File: src/rtl/mult_pkg.sv
`default_nettype none
// ============================================================================
//  Module      : mult_pkg
//  Description : Shared types and constants for the multiplier arbiter:
//                controller state encoding, default multiplier latency and
//                latency counter width.
//  Revision    : 1.0 - initial release
// ============================================================================
package mult_pkg;

    // Width of the latency down-counter; holds MULT_CYCLES-1 for 1..255.
    localparam int CNT_W = 8;

    // Default latency of the external iterative multiplier.
    localparam int MULT_CYCLES_DEF = 4;

    // Controller state: waiting for a request, or a multiply in flight.
    typedef enum logic [0:0] {
        IDLE = 1'b0,
        BUSY = 1'b1
    } state_t;

endpackage : mult_pkg
`default_nettype wire

File: src/rtl/mult_arbiter_if.sv
`default_nettype none
// ============================================================================
//  Module      : mult_arbiter_if
//  Description : Bundle of lane requests, multiplier handshake, hazard
//                stalls and architectural HI/LO between the execute stage
//                and the multiplier arbiter.
//  Revision    : 1.0 - initial release
// ============================================================================
interface mult_arbiter_if #(
    parameter int WIDTH = 32
) ();

    // Lane side
    logic               req0;
    logic               req1;
    logic               sign0;
    logic               sign1;
    logic [WIDTH-1:0]   a0;
    logic [WIDTH-1:0]   b0;
    logic [WIDTH-1:0]   a1;
    logic [WIDTH-1:0]   b1;
    logic               rd_hilo0;
    logic               rd_hilo1;
    logic               kill;

    // Multiplier side
    logic               mult_start;
    logic               mult_sign;
    logic [WIDTH-1:0]   mult_a;
    logic [WIDTH-1:0]   mult_b;
    logic [2*WIDTH-1:0] mult_product;

    // Hazard / architectural state
    logic               stall0;
    logic               stall1;
    logic               busy;
    logic [WIDTH-1:0]   hi;
    logic [WIDTH-1:0]   lo;

    // Arbiter view
    modport slave (
        input  req0, req1, sign0, sign1, a0, b0, a1, b1,
        input  rd_hilo0, rd_hilo1, kill, mult_product,
        output mult_start, mult_sign, mult_a, mult_b,
        output stall0, stall1, busy, hi, lo
    );

    // Pipeline / multiplier view
    modport master (
        output req0, req1, sign0, sign1, a0, b0, a1, b1,
        output rd_hilo0, rd_hilo1, kill, mult_product,
        input  mult_start, mult_sign, mult_a, mult_b,
        input  stall0, stall1, busy, hi, lo
    );

endinterface : mult_arbiter_if
`default_nettype wire

File: src/rtl/mult_latency_cnt.sv
`default_nettype none
// ============================================================================
//  Module      : mult_latency_cnt
//  Description : Loadable down-counter tracking the remaining multiplier
//                latency. Clear beats load, load beats decrement; the count
//                saturates at zero. Zero flag is combinational.
//  Revision    : 1.0 - initial release
// ============================================================================
module mult_latency_cnt
    import mult_pkg::*;
#(
    parameter int CNT_WIDTH = CNT_W
) (
    input  wire logic                 clk,
    input  wire logic                 reset,
    input  wire logic                 load,
    input  wire logic                 enable,
    input  wire logic                 clear,
    input  wire logic [CNT_WIDTH-1:0] load_val,
    output      logic                 zero
);

    logic [CNT_WIDTH-1:0] r_cnt;

    // Counter register: synchronous active-low reset, then clear/load/decrement.
    always_ff @(posedge clk) begin
        if (!reset) begin
            r_cnt <= '0;
        end else if (clear) begin
            r_cnt <= '0;
        end else if (load) begin
            r_cnt <= load_val;
        end else if (enable && (r_cnt != '0)) begin
            r_cnt <= r_cnt - 1'b1;
        end
    end

    assign zero = (r_cnt == '0);

endmodule : mult_latency_cnt
`default_nettype wire

File: src/rtl/mult_arbiter.sv
`default_nettype none
// ============================================================================
//  Module      : mult_arbiter
//  Description : Shares one external iterative multiplier between two issue
//                lanes. Grants the older lane first, pulses the multiplier
//                start, counts its latency, captures the product into HI/LO
//                and stalls lanes that must wait for the multiplier or for
//                the new HI/LO value.
//  Revision    : 1.0 - initial release
// ============================================================================
module mult_arbiter
    import mult_pkg::*;
#(
    parameter int WIDTH       = 32,
    parameter int MULT_CYCLES = MULT_CYCLES_DEF
) (
    input  wire logic      clk,
    input  wire logic      reset,
    mult_arbiter_if.slave  bus
);

    // Counter preload: the first BUSY cycle already counts as one cycle.
    localparam logic [CNT_W-1:0] c_load_val = CNT_W'(MULT_CYCLES - 1);

    state_t             r_state;
    state_t             w_state_nxt;
    logic [WIDTH-1:0]   r_hi;
    logic [WIDTH-1:0]   r_lo;

    logic               w_cnt_load;
    logic               w_cnt_en;
    logic               w_cnt_clr;
    logic               w_cnt_zero;
    logic               w_capture;

    logic               w_mult_start;
    logic               w_mult_sign;
    logic [WIDTH-1:0]   w_mult_a;
    logic [WIDTH-1:0]   w_mult_b;
    logic               w_stall0;
    logic               w_stall1;
    logic               w_busy;

    // Latency counter: loaded on grant, runs down while BUSY.
    mult_latency_cnt #(
        .CNT_WIDTH (CNT_W)
    ) u_lat_cnt (
        .clk      (clk),
        .reset    (reset),
        .load     (w_cnt_load),
        .enable   (w_cnt_en),
        .clear    (w_cnt_clr),
        .load_val (c_load_val),
        .zero     (w_cnt_zero)
    );

    // State register.
    always_ff @(posedge clk) begin
        if (!reset) begin
            r_state <= IDLE;
        end else begin
            r_state <= w_state_nxt;
        end
    end

    // Architectural HI/LO: cleared by reset, loaded only on a completed multiply.
    always_ff @(posedge clk) begin
        if (!reset) begin
            r_hi <= '0;
            r_lo <= '0;
        end else if (w_capture) begin
            r_hi <= bus.mult_product[2*WIDTH-1:WIDTH];
            r_lo <= bus.mult_product[WIDTH-1:0];
        end
    end

    // Grant, stall and next-state decode.
    always_comb begin
        w_state_nxt  = r_state;
        w_mult_start = 1'b0;
        w_mult_sign  = bus.sign0;
        w_mult_a     = bus.a0;
        w_mult_b     = bus.b0;
        w_stall0     = 1'b0;
        w_stall1     = 1'b0;
        w_busy       = 1'b0;
        w_cnt_load   = 1'b0;
        w_cnt_en     = 1'b0;
        w_cnt_clr    = 1'b0;
        w_capture    = 1'b0;

        if (!reset) begin
            // Every output is held low while reset is applied.
            w_state_nxt = IDLE;
            w_mult_sign = 1'b0;
            w_mult_a    = '0;
            w_mult_b    = '0;
        end else begin
            case (r_state)
                IDLE: begin
                    if (!bus.kill) begin
                        if (bus.req0) begin
                            // Lane 0 is older and wins. Lane 1 waits if it
                            // wants the multiplier or must read the new HI/LO.
                            w_mult_start = 1'b1;
                            w_stall1     = bus.req1 | bus.rd_hilo1;
                            w_cnt_load   = 1'b1;
                            w_state_nxt  = BUSY;
                        end else if (bus.req1) begin
                            // Lane 0 reading HI/LO sees the pre-multiply value.
                            w_mult_start = 1'b1;
                            w_mult_sign  = bus.sign1;
                            w_mult_a     = bus.a1;
                            w_mult_b     = bus.b1;
                            w_cnt_load   = 1'b1;
                            w_state_nxt  = BUSY;
                        end
                    end
                end

                BUSY: begin
                    w_busy   = 1'b1;
                    w_stall0 = bus.req0 | bus.rd_hilo0;
                    w_stall1 = bus.req1 | bus.rd_hilo1;
                    if (bus.kill) begin
                        // Flush discards the product, even on the final cycle.
                        w_cnt_clr   = 1'b1;
                        w_state_nxt = IDLE;
                    end else if (w_cnt_zero) begin
                        w_capture   = 1'b1;
                        w_state_nxt = IDLE;
                    end else begin
                        w_cnt_en = 1'b1;
                    end
                end

                default: begin
                    w_state_nxt = IDLE;
                end
            endcase
        end
    end

    assign bus.mult_start = w_mult_start;
    assign bus.mult_sign  = w_mult_sign;
    assign bus.mult_a     = w_mult_a;
    assign bus.mult_b     = w_mult_b;
    assign bus.stall0     = w_stall0;
    assign bus.stall1     = w_stall1;
    assign bus.busy       = w_busy;
    assign bus.hi         = r_hi;
    assign bus.lo         = r_lo;

endmodule : mult_arbiter
`default_nettype wire

File: src/flat_wrapper.sv
// flat-port wrapper written by rule: the top's interface ports become plain ports
module mult_arbiter_flat import mult_pkg::*;
#(
    parameter int WIDTH       = 32,
    parameter int MULT_CYCLES = MULT_CYCLES_DEF
)
  (clk, reset, bus_req0, bus_req1, bus_sign0, bus_sign1, bus_a0, bus_b0, bus_a1, bus_b1, bus_rd_hilo0, bus_rd_hilo1, bus_kill, bus_mult_product, bus_mult_start, bus_mult_sign, bus_mult_a, bus_mult_b, bus_stall0, bus_stall1, bus_busy, bus_hi, bus_lo);
  mult_arbiter_if #(.WIDTH(WIDTH)) bus_i ();
  input  wire logic clk;
  input  wire logic reset;
  input wire logic [$bits(bus_i.req0)-1:0] bus_req0;
  input wire logic [$bits(bus_i.req1)-1:0] bus_req1;
  input wire logic [$bits(bus_i.sign0)-1:0] bus_sign0;
  input wire logic [$bits(bus_i.sign1)-1:0] bus_sign1;
  input wire logic [$bits(bus_i.a0)-1:0] bus_a0;
  input wire logic [$bits(bus_i.b0)-1:0] bus_b0;
  input wire logic [$bits(bus_i.a1)-1:0] bus_a1;
  input wire logic [$bits(bus_i.b1)-1:0] bus_b1;
  input wire logic [$bits(bus_i.rd_hilo0)-1:0] bus_rd_hilo0;
  input wire logic [$bits(bus_i.rd_hilo1)-1:0] bus_rd_hilo1;
  input wire logic [$bits(bus_i.kill)-1:0] bus_kill;
  input wire logic [$bits(bus_i.mult_product)-1:0] bus_mult_product;
  output wire logic [$bits(bus_i.mult_start)-1:0] bus_mult_start;
  output wire logic [$bits(bus_i.mult_sign)-1:0] bus_mult_sign;
  output wire logic [$bits(bus_i.mult_a)-1:0] bus_mult_a;
  output wire logic [$bits(bus_i.mult_b)-1:0] bus_mult_b;
  output wire logic [$bits(bus_i.stall0)-1:0] bus_stall0;
  output wire logic [$bits(bus_i.stall1)-1:0] bus_stall1;
  output wire logic [$bits(bus_i.busy)-1:0] bus_busy;
  output wire logic [$bits(bus_i.hi)-1:0] bus_hi;
  output wire logic [$bits(bus_i.lo)-1:0] bus_lo;
  assign bus_i.req0 = bus_req0;
  assign bus_i.req1 = bus_req1;
  assign bus_i.sign0 = bus_sign0;
  assign bus_i.sign1 = bus_sign1;
  assign bus_i.a0 = bus_a0;
  assign bus_i.b0 = bus_b0;
  assign bus_i.a1 = bus_a1;
  assign bus_i.b1 = bus_b1;
  assign bus_i.rd_hilo0 = bus_rd_hilo0;
  assign bus_i.rd_hilo1 = bus_rd_hilo1;
  assign bus_i.kill = bus_kill;
  assign bus_i.mult_product = bus_mult_product;
  assign bus_mult_start = bus_i.mult_start;
  assign bus_mult_sign = bus_i.mult_sign;
  assign bus_mult_a = bus_i.mult_a;
  assign bus_mult_b = bus_i.mult_b;
  assign bus_stall0 = bus_i.stall0;
  assign bus_stall1 = bus_i.stall1;
  assign bus_busy = bus_i.busy;
  assign bus_hi = bus_i.hi;
  assign bus_lo = bus_i.lo;
  mult_arbiter #(.WIDTH(WIDTH), .MULT_CYCLES(MULT_CYCLES)) u_core (.clk(clk), .reset(reset), .bus(bus_i));
endmodule
File: config.mk
export PLATFORM = ihp-sg13g2
export DESIGN_NAME = mult_arbiter_flat
export DESIGN_NICKNAME = d
export VERILOG_FILES = /design/src/rtl/mult_pkg.sv /design/src/rtl/mult_arbiter_if.sv /design/src/rtl/mult_latency_cnt.sv /design/src/rtl/mult_arbiter.sv /design/src/flat_wrapper.sv
export SDC_FILE = /design/constraint.sdc
export NUM_CORES = 1
export LEC_CHECK = 0
export BUFFER_PORTS_ARGS = -buffer_cell sg13g2_buf_2
export CORE_ASPECT_RATIO = 1.1
export CORE_MARGIN = 20
export CORE_UTILIZATION = 45
export DETAILED_ROUTE_END_ITERATION = 10
export HOLD_SLACK_MARGIN = 0.03
export PLACE_DENSITY = 0.81
export SYNTH_ARGS = -nofsm -noshare
export SYNTH_HDL_FRONTEND = slang
export SYNTH_SLANG_ARGS = --single-unit
File: constraint.sdc
create_clock -name clk -period 1.6 [get_ports clk]
set_input_delay 0.32 -clock clk [delete_from_list [all_inputs] [get_ports clk]]
set_output_delay 0.32 -clock clk [all_outputs]
set_load 0.02 [all_outputs]
Word level (Yosys, flattened, before mapping)
Cells that the tools add are included.
{"block": "totals", "regBits": 73, "input_bits": 201, "output_inout_bits": 133, "word_cells": 58}
{"block": "op_classes", "n_addsub": 1, "muxes": 42, "bitwise_logic": 4, "reduce_logical": 6}
{"op": "two-way mux 32 bit", "n": 10}
{"op": "two-way mux 1 bit", "n": 28}
{"op": "logical NOT 8 bit", "n": 1}
{"op": "nonzero test 8 bit", "n": 1}
{"op": "subtractor 8 x 1 -> 8 bit (second input constant)", "n": 1}
{"op": "two-way mux 2 bit", "n": 2}
{"op": "one-hot mux 1 bit (2 select lines)", "n": 2}
{"op": "OR reduction 3 bit", "n": 1}
{"op": "inverter 1 bit", "n": 2}
{"op": "OR 1 bit", "n": 2}
{"op": "nonzero test 2 bit", "n": 1}
{"op": "OR reduction 2 bit", "n": 1}
{"op": "logical AND 1 bit", "n": 1}

Longest topological paths before layout
Gate-level depths: netlist of run 1.
{"block": "depth", "depth_word": 8, "mapped_depth": 8, "ltp_nobuf": 4}

By module
From an unflattened synthesis of run 1, not the netlist that was laid out.
{"block": "hier_totals", "hier_cells": 506, "area_unflattened_um2": 8990.4}
{"mod": "mult_arbiter", "instances": 1, "cells_per_inst": 444, "area_per_inst_um2": 8083.2, "seq_area_each_um2": 3184.3}
{"mod": "mult_latency_cnt", "instances": 1, "cells_per_inst": 62, "area_per_inst_um2": 907.2, "seq_area_each_um2": 391.9}

Least setup slack after synthesis of run 1
No wires, ideal clock.
{"block": "synth_path", "kind": "input-to-output", "startpoint": "input port bus_kill", "endpoint": "output port bus_mult_a[0]", "arrival_ps": 1079, "required_ps": 1280, "setup_slack_ps": 201, "stages": 7, "path_buffers": 3, "cell_sequence": "nor2_1 > nand3b_1 > buf_1 > buf_2 > buf_2 > mux2_1 > and2_1"}
{"block": "synth_via", "elab_chain_len": 3}
{"element": "start, declared", "line_no": "flat_wrapper.sv:21", "text": "input wire logic [$bits(bus_i.kill)-1:0] bus_kill;"}
{"element": "two-way mux 32 bit", "line_no": "mult_arbiter.sv:101", "text": "if (!bus.kill) begin"}
{"element": "two-way mux 32 bit", "line_no": "mult_arbiter.sv:99", "text": "case (r_state)"}
{"element": "two-way mux 32 bit", "line_no": "mult_arbiter.sv:92", "text": "if (!reset) begin"}
{"element": "end, declared", "line_no": "flat_wrapper.sv:25", "text": "output wire logic [$bits(bus_i.mult_a)-1:0] bus_mult_a;"}
Every way passes these cells.

Final worst setup path of run 1
{"block": "layout_path", "startpoint": "register u_core.r_state", "endpoint": "output port bus_mult_a[23]"}
{"block": "layout_via", "elab_chain_len": 2}
{"element": "start, declared", "line_no": "mult_arbiter.sv:25", "text": "state_t r_state;"}
{"element": "start signal, assigned", "line_no": "mult_arbiter.sv:62", "text": "r_state <= w_state_nxt;"}
{"element": "two-way mux 32 bit", "line_no": "mult_arbiter.sv:99"}
{"element": "two-way mux 32 bit", "line_no": "mult_arbiter.sv:92"}
Every way passes these cells.

==> results of run 1 <==
==> worst max path at each step <==
stage                     slack (ns)             end  cells after the start
after floorplan                 0.20   bus_mult_a[0]                      7
after global placement          0.04  bus_mult_a[25]                      8
after detailed placement       -0.09  bus_mult_a[29]                      9
after CTS                      -0.04  bus_mult_a[29]                      8
after global routing           -0.19  bus_mult_a[23]                      8
final                          -0.12  bus_mult_a[23]                      8
==> flip-flops by register name (all words and copies together) (netlist names) <==
register and cells:
u_core.bus.hi 32, u_core.bus.lo 32, u_core.r_state 1, u_core.u_lat_cnt.r_cnt 8
==> critical path: cells and delay by family (launching register included) <==
kind / cells / cell delay (ns)
and+or+nand+nor: 3 / 0.31
buffers and inverters: 4 / 0.41
muxes: 1 / 0.15
DFF: 1 / 0.19
==> cell usage after synthesis (2+ instances only) <==
cell             instances
sg13g2_nand3_1          10
sg13g2_a21oi_1           4
sg13g2_mux2_1           67
sg13g2_nand2_1         119
sg13g2_nor2_1            7
sg13g2_inv_1             6
sg13g2_nand2b_1          4
sg13g2_dfrbpq_1         73
sg13g2_nor2b_1           4
sg13g2_buf_8            18
sg13g2_buf_1            15
sg13g2_nor3_1            5
sg13g2_or3_2             2
sg13g2_and2_1           67
sg13g2_nand3b_1          5
sg13g2_buf_4             2
sg13g2_o21ai_1          69
sg13g2_buf_2             6
==> report_power, final <==
group	total (uW)	internal, uW	switching (uW)
registers	2550	2530	15.9
clock network	1250	765	486
logic	716	371	345
total	4520	3670	847
==> logic make-up (layout without fill, tap and decap cells) <==
kind of cell,count (synthesis),in the layout
flip-flops,73,73
buffers and inverters,48,431
multiplexers,67,67
other,1,73
AND/OR/NAND/NOR,228,228
AO/OA/AOI/OAI,75,75
==> routing by layer <==
metal	vias up	global-route usage [%]	routed length [um]
Metal1	2521	-	-
Metal2	2158	27.2	13300
Metal3	109	19.9	12900
Metal4	2	0.444	651
Metal5	-	0	7
==> stage by stage <==
step / instances / setup slack (ns) / hold WS (ns) / power [uW] / instance area (sq um)
finish: 947 / -0.120 / 0.148 / 4520 / 12200
floorplan: 564 / 0.201 / 0.275 / 2920 / 8600
detailed placement: 917 / -0.0934 / 0.284 / 3230 / 11500
CTS: 947 / -0.0428 / 0.128 / 4540 / 12200
global route: 947 / -0.188 / 0.122 / 4660 / 12200
global placement: 916 / 0.0449 / 0.281 / 3210 / 11500
==> layout make-up <==
| class | instances | area (sq um) | area share [%] |
|---|---|---|---|
| timing repair buffer | 401 | 3840 | 31.4 |
| multi-input combinational | 370 | 3800 | 31.1 |
| inverter | 6 | 32.7 | 0.267 |
| sequential | 73 | 3580 | 29.3 |
| clock buffer | 17 | 392 | 3.21 |
| tie | 73 | 530 | 4.34 |
| clock inverter | 7 | 38.1 | 0.312 |
==> repair_timing <==
item | in CTS | in global routing
endpoints found under the setup margin | 59 | 65
pin swaps | 2 | 1
setup buffers | 6 | 0
resized for setup | 29 | 0
==> results.env, run 1 <==
RUN_STATUS='finished, violations left'
VIOLATIONS='max-fanout violations, negative setup slack'
CRITICAL_PATH.ENDPOINT_TYPE='output pin'
SYNTH_SEQ_AREA_SHARE_PCT=44.3
POST_ROUTE_CELLS_DRIVE_ABOVE_1_SHARE_PCT=39.7
FILLCELLCOUNT=810
WORSTSETUPSTARTPOINT='u_core.r_state'
TRITONCTS='built'
ANTENNA_CELLS=0
FP-ROW-COUNT=36
SYNTH_LARGEST_AREA_CELL='sg13g2_dfrbpq_1'
WORSTSETUPSTARTPOINTTYPE='register'
IR_DROP_V=0.0123
POST_SYNTHESIS_COMPOUND_GATE_AREA_FRACTION_PCT=8.52
DRT_FIRST_ITER_VIOLATIONS=268
PATH_CLK_SLEW_NS=0.03
WORST_SLEW_MARGIN_REL_PCT=86.7
P_LEAK_uW=0.420
CRIT-REG2REG-LAUNCH='u_core.u_lat_cnt.r_cnt[1]'
DIE_W_UM=168
POST_SYNTH_MAIN_AREA_CONTRIBUTORS='sg13g2_dfrbpq_1 (44%), sg13g2_mux2_1 (15%), sg13g2_nand2_1 (11%)'
CLOCK-SINKS=73
CLK_LATENCY_NS=0.33
TIMING.FINAL.CRIT_PERIOD_NS=1.72
RR_WORST_DEPTH=7
TIMING.FMAX_MHz=581
CTS_BUFS_INSERTED=17
SETUP_REPAIR_AFTER_GLOBAL_ROUTING_MISSED_ITS_MARGIN='yes'
YOSYS-MUX-AREA-FRACTION_PCT=15.1
POST_SYNTH.CELL_AREA_AVG_SQ_UM=16.4
FINISH.NET_COUNT=1143
DESIGN.DIE.AREA_SQ_UM=30300
SYNTH-SEQ-CELLS=73
SETUP_SLACK_NS=-0.120
DRT_FIRST_PASS_ITERS=4
R2R_SLACK_NS=0.22
ANTENNA_VIOLATIONS_BEFORE_REPAIR=0
TIMING.CRITICAL_PATH.SLOWEST_STAGE_CELL='sg13g2_dfrbpq_2'
AREA.GROWTH.SYNTH_TO_FINAL_PCT=51.2
POSTCTSHOLDBUFS=0
CRIT_TYPE='reg2out'
GRT_MAX_DEGREE=17
CRITICAL-PATH-MAX-STAGE-DELAY_NS=0.19
DIEHEIGHT_UM=180
HOLDCRITPATHCLASS='in2reg'
TIMING.CLOCK.SKEW_NS=0.00307
LAYOUT_COMMONEST_CELL='sg13g2_buf_2'
FLOORPLAN.IO_PINS=334
GLOBAL_ROUTE.OVERFLOW_TOTAL=0
DEEPEST_CLOCK_PATH_BUFFER_COUNT=2
WORSTPATHREQUIRED_NS=1.28
DRV_CAP=0
DESIGN.CORE.AREA_SQ_UM=17300
POSTROUTEWIRELENGTH_UM=26800
CELLS_ALONG_THE_CRITICAL_PATH='nor2_2, nand3b_1, buf_4, buf_8, buf_16, mux2_1, and2_1, buf_2'
WORST-ENDPOINT-ARRIVAL_NS=1.40
VIAS_PER_STD_CELL=5.06
TIMING.HOLD.WORST_ENDPOINT='u_core.bus.lo[23]'
FINAL_MIN_PERIOD_OVER_CLOCK_PERIOD_PCT=107
MIN_PATH_CELLS=3
POST_SYNTH_NUM_CELL_TYPES=27
FIRST_PASS_GRT_WIRE_LENGTH_UM=38700
TAPCELL.INSERTED=0
LARGEST_FAMILY_OF_LOGIC_CELLS_BY_SYNTHESIZED_AREA='simple AND/OR/NAND/NOR gates'
SYNTH_SIMPLE_GATE_AREA_SHARE_PCT=23.4
POWER.DENSITY_nW_PER_UM2=370
TIMING.SETUP.TNS_NS=-2.95
DRV_FANOUT=1
FINALHOLDVIOLATIONS=0
WL_PER_CELL_UM=28.3
PLACEMENT.IO_BUFFERS=333
VIAS_AFTER_DETAILED_ROUTING=4790
CTS_HTREE_LEVELS=4
PLACE.DETAILED.HPWL_UM=23000
FINAL_ANTENNA_NET_COUNT=0
WORST_SLEW_PIN_SLEW_NS=0.333
CLK_ROOT_BUFFER_CELL='sg13g2_buf_4'
MAXSLEWVIOLCOUNT=0
SYNTH-XOR-AREA-SHARE_PCT=0
UTILIZATION_PCT=70.5
GLOBALROUTETOTALUTIL_PCT=11.7
INITIAL_CORE_UTIL_PCT=46.6
FIRST_GLOBAL_VIAS=4943
HOLDCRITSTARTPOINT='bus_mult_product[23]'
GP_CONGESTION=0.752
MOST-COMMON-LAYOUT-CELLS='sg13g2_buf_2 (332), sg13g2_nand2_1 (119), sg13g2_tiehi (73)'
DOMINANTREGCELLSYNTH='sg13g2_dfrbpq_1'
SYNTH_TOP_AREA_SHARE_PCT=44.3
PATH_MAX_FANOUT=8
YS.WARNINGS.COUNT=1
R2R-END='u_core.bus.lo[6]'
DRC=0
POST_SYNTH_INSTANCE_AREA_SQ_UM=8070
POST_SYNTH_INST_COUNT=492
REPORT.FINAL.SETUP_VIOL=65
(Power assumes the default switching activity.)
==> run 2, diff against run 1 <==
Settings changed: REMOVE_ABC_BUFFERS set to 1.
==> results.env, run 2 (synthesis results as in run 1) <==
GP_CONGESTION=0.719
TIMING.CRITICAL_PATH.SLOWEST_STAGE_CELL='sg13g2_dfrbpq_2'
TIMING.FMAX_MHz=589
VIOLATIONS='max-fanout violations, negative setup slack'
CLOCK-SINKS=73
RUN_STATUS='finished, violations left'
GLOBAL_ROUTE.OVERFLOW_TOTAL=0
P_CLK_SHARE_PCT=26.8
DESIGN.DIE.AREA_SQ_UM=30300
IR_DROP_V=0.00817
TIMING.CLOCK.SKEW_NS=0.00580
FIRST_GLOBAL_VIAS=5055
CP.BUFFERS_INVERTERS=4
MOST-COMMON-LAYOUT-CELLS='sg13g2_buf_2 (293), sg13g2_nand2_1 (119), sg13g2_buf_8 (81)'
DESIGN.CORE.AREA_SQ_UM=17300
POWER.DENSITY_nW_PER_UM2=356
CP_COMMON_CELL='sg13g2_buf_8'
POSTROUTEWIRELENGTH_UM=31400
REPORT.FINAL.SETUP_VIOL=64
CELLS_ALONG_THE_CRITICAL_PATH='nor2_2, nand3b_1, buf_4, buf_16, buf_8, mux2_1, and2_1, buf_8'
VIAS_AFTER_DETAILED_ROUTING=5277
DRV_CAP=0
FINAL_ANTENNA_NET_COUNT=0
TAPCELL.INSERTED=0
COMB_POWER_SHARE_PCT=18.8
CRITICAL-PATH-MAX-STAGE-DELAY_NS=0.19
CRIT_TYPE='reg2out'
WORST_SLEW_PIN_SLEW_NS=0.307
POST_ROUTE_CELLS_DRIVE_ABOVE_1_SHARE_PCT=42.1
PATH_CLK_SLEW_NS=0.03
FP-ROW-COUNT=36
WORST_SLEW_MARGIN_REL_PCT=87.8
DIE_W_UM=168
CLK_LATENCY_NS=0.34
FILLCELLCOUNT=681
CLK_ROOT_BUFFER_CELL='sg13g2_buf_4'
FINALHOLDVIOLATIONS=0
PLACE.DETAILED.HPWL_UM=23400
INITIAL_CORE_UTIL_PCT=46.6
VIAS_PER_STD_CELL=5.51
TRITONCTS='built'
SETUP_SLACK_NS=-0.0987
DRT_FIRST_ITER_VIOLATIONS=320
PLACEMENT.IO_BUFFERS=333
HOLDWS_NS=0.135
DIEHEIGHT_UM=180
DRC=0
WL_PER_CELL_UM=32.8
CTS_BUFS_INSERTED=17
POSTCTSHOLDBUFS=0
FLOORPLAN.IO_PINS=334
DRT_FIRST_PASS_ITERS=5
WORSTSETUPSTARTPOINTTYPE='register'
FINAL_MIN_PERIOD_OVER_CLOCK_PERIOD_PCT=106
DPL_WORST_SLACK_NS=-0.0131
AREA.GROWTH.SYNTH_TO_FINAL_PCT=63.1
PATH_MAX_FANOUT=7
GRT_MAX_DEGREE=17
DPL_CELL_AREA_SQ_UM=11600
CRITICAL_PATH.ENDPOINT_TYPE='output pin'
ANTENNA_VIOLATIONS_BEFORE_REPAIR=0
HOLDCRITPATHCLASS='in2reg'
SETUP_REPAIR_AFTER_GLOBAL_ROUTING_MISSED_ITS_MARGIN='yes'
FIRST_PASS_GRT_WIRE_LENGTH_UM=41300
SW_FRAC_OF_TOTAL_PCT=19.3
LAYOUT_COMMONEST_CELL='sg13g2_buf_2'
NETSWITCHINGPOWER_uW=905
DRV_FANOUT=1
FIN_AREA_SQ_UM=13200
DEEPEST_CLOCK_PATH_BUFFER_COUNT=2
TIMING.CRITICAL_PATH.MAX_DELAY_FAMILY='buffers and inverters'
MAXSLEWVIOLCOUNT=0
SEQ_POWER_SHARE_PCT=54.3
ANTENNA_CELLS=0
CELL_INTERNAL_PWR_uW=3780
FINISH.NET_COUNT=1154
GLOBALROUTETOTALUTIL_PCT=12.5
WORSTPATHREQUIRED_NS=1.28
P_LEAK_uW=0.403
WORST-ENDPOINT-ARRIVAL_NS=1.38
TIMING.FINAL.CRIT_PERIOD_NS=1.70
CTS_HTREE_LEVELS=4
-- run 2: cell types whose count changed in the layout (fill, tap and decap cells not counted) --
cell,previous run,this run
sg13g2_buf_1,47,45
sg13g2_nor2b_2,0,1
sg13g2_buf_16,1,4
sg13g2_buf_8,31,81
sg13g2_and2_2,0,13
sg13g2_nor2b_1,4,3
sg13g2_buf_2,332,293
sg13g2_and2_1,67,54
sg13g2_buf_4,7,6
-- run 2: worst paths after layout --
check	from	to	slack, ns	depth (start not counted)
max reg2reg	u_core.u_lat_cnt.r_cnt[1]	u_core.bus.hi[3]	0.26	7
min	bus_mult_product[14]	u_core.bus.lo[14]	0.14	3
max	u_core.r_state	bus_mult_a[14]	-0.1	8
min reg2reg	u_core.bus.lo[23]	u_core.bus.lo[23]	0.29	2
-- run 2: area by class of cell --
cell class,count,area (sq um),area share (%)
clock buffers,17,392,2.98
multi-input cells,370,3830,29.1
inverters,6,32.7,0.248
repair buffers,412,4770,36.2
flip-flops and latches,73,3580,27.2
clock inverters,7,38.1,0.289
tie cells,73,530,4.02
-- run 2: layer usage --
layer   routed length (um)  track usage (%)  share of wire [%]  vias to the layer above
Metal1                   -                -                  -                     2549
Metal2               14300             29.0                 45                     2438
Metal3               15200             21.2                 48                      282
Metal4                1820            0.237                5.8                        8
Metal5                 161            0.417               0.51                        -
-- run 2: what timing repair did --
item	in CTS	in global routing
endpoints found under the setup margin	65	66
pin swaps	4	1
cloned	0	0
endpoints found under the hold margin	0	0
setup buffers	6	1
gates resized for setup	56	47
-- run 2: worst min-delay path: stages --
cell and delay (ns):
sg13g2_buf_2 0.06, sg13g2_nand2_1 0.03, sg13g2_o21ai_1 0.04
-- run 2: power groups by stage --
| stage | Clock, uW | Combinational [uW] | Sequential [uW] |
|---|---|---|---|
| global placement | 0 | 658 | 2570 |
| detailed placement | 0 | 672 | 2570 |
| floorplan | 0 | 302 | 2590 |
| global route | 1360 | 927 | 2550 |
| CTS | 1280 | 760 | 2550 |
| finish | 1260 | 883 | 2550 |
-- run 2: through the flow --
step	utilization (%)	setup TNS, ns	total power [uW]	instances
floorplan	-	-238.60	2890	522
global placement	67.1	0	3230	927
detailed placement	67.1	-0.0362	3250	927
CTS	73.4	-0.193	4590	957
global route	76.1	-7.97	4830	958
finish	76.1	-3.17	4690	958
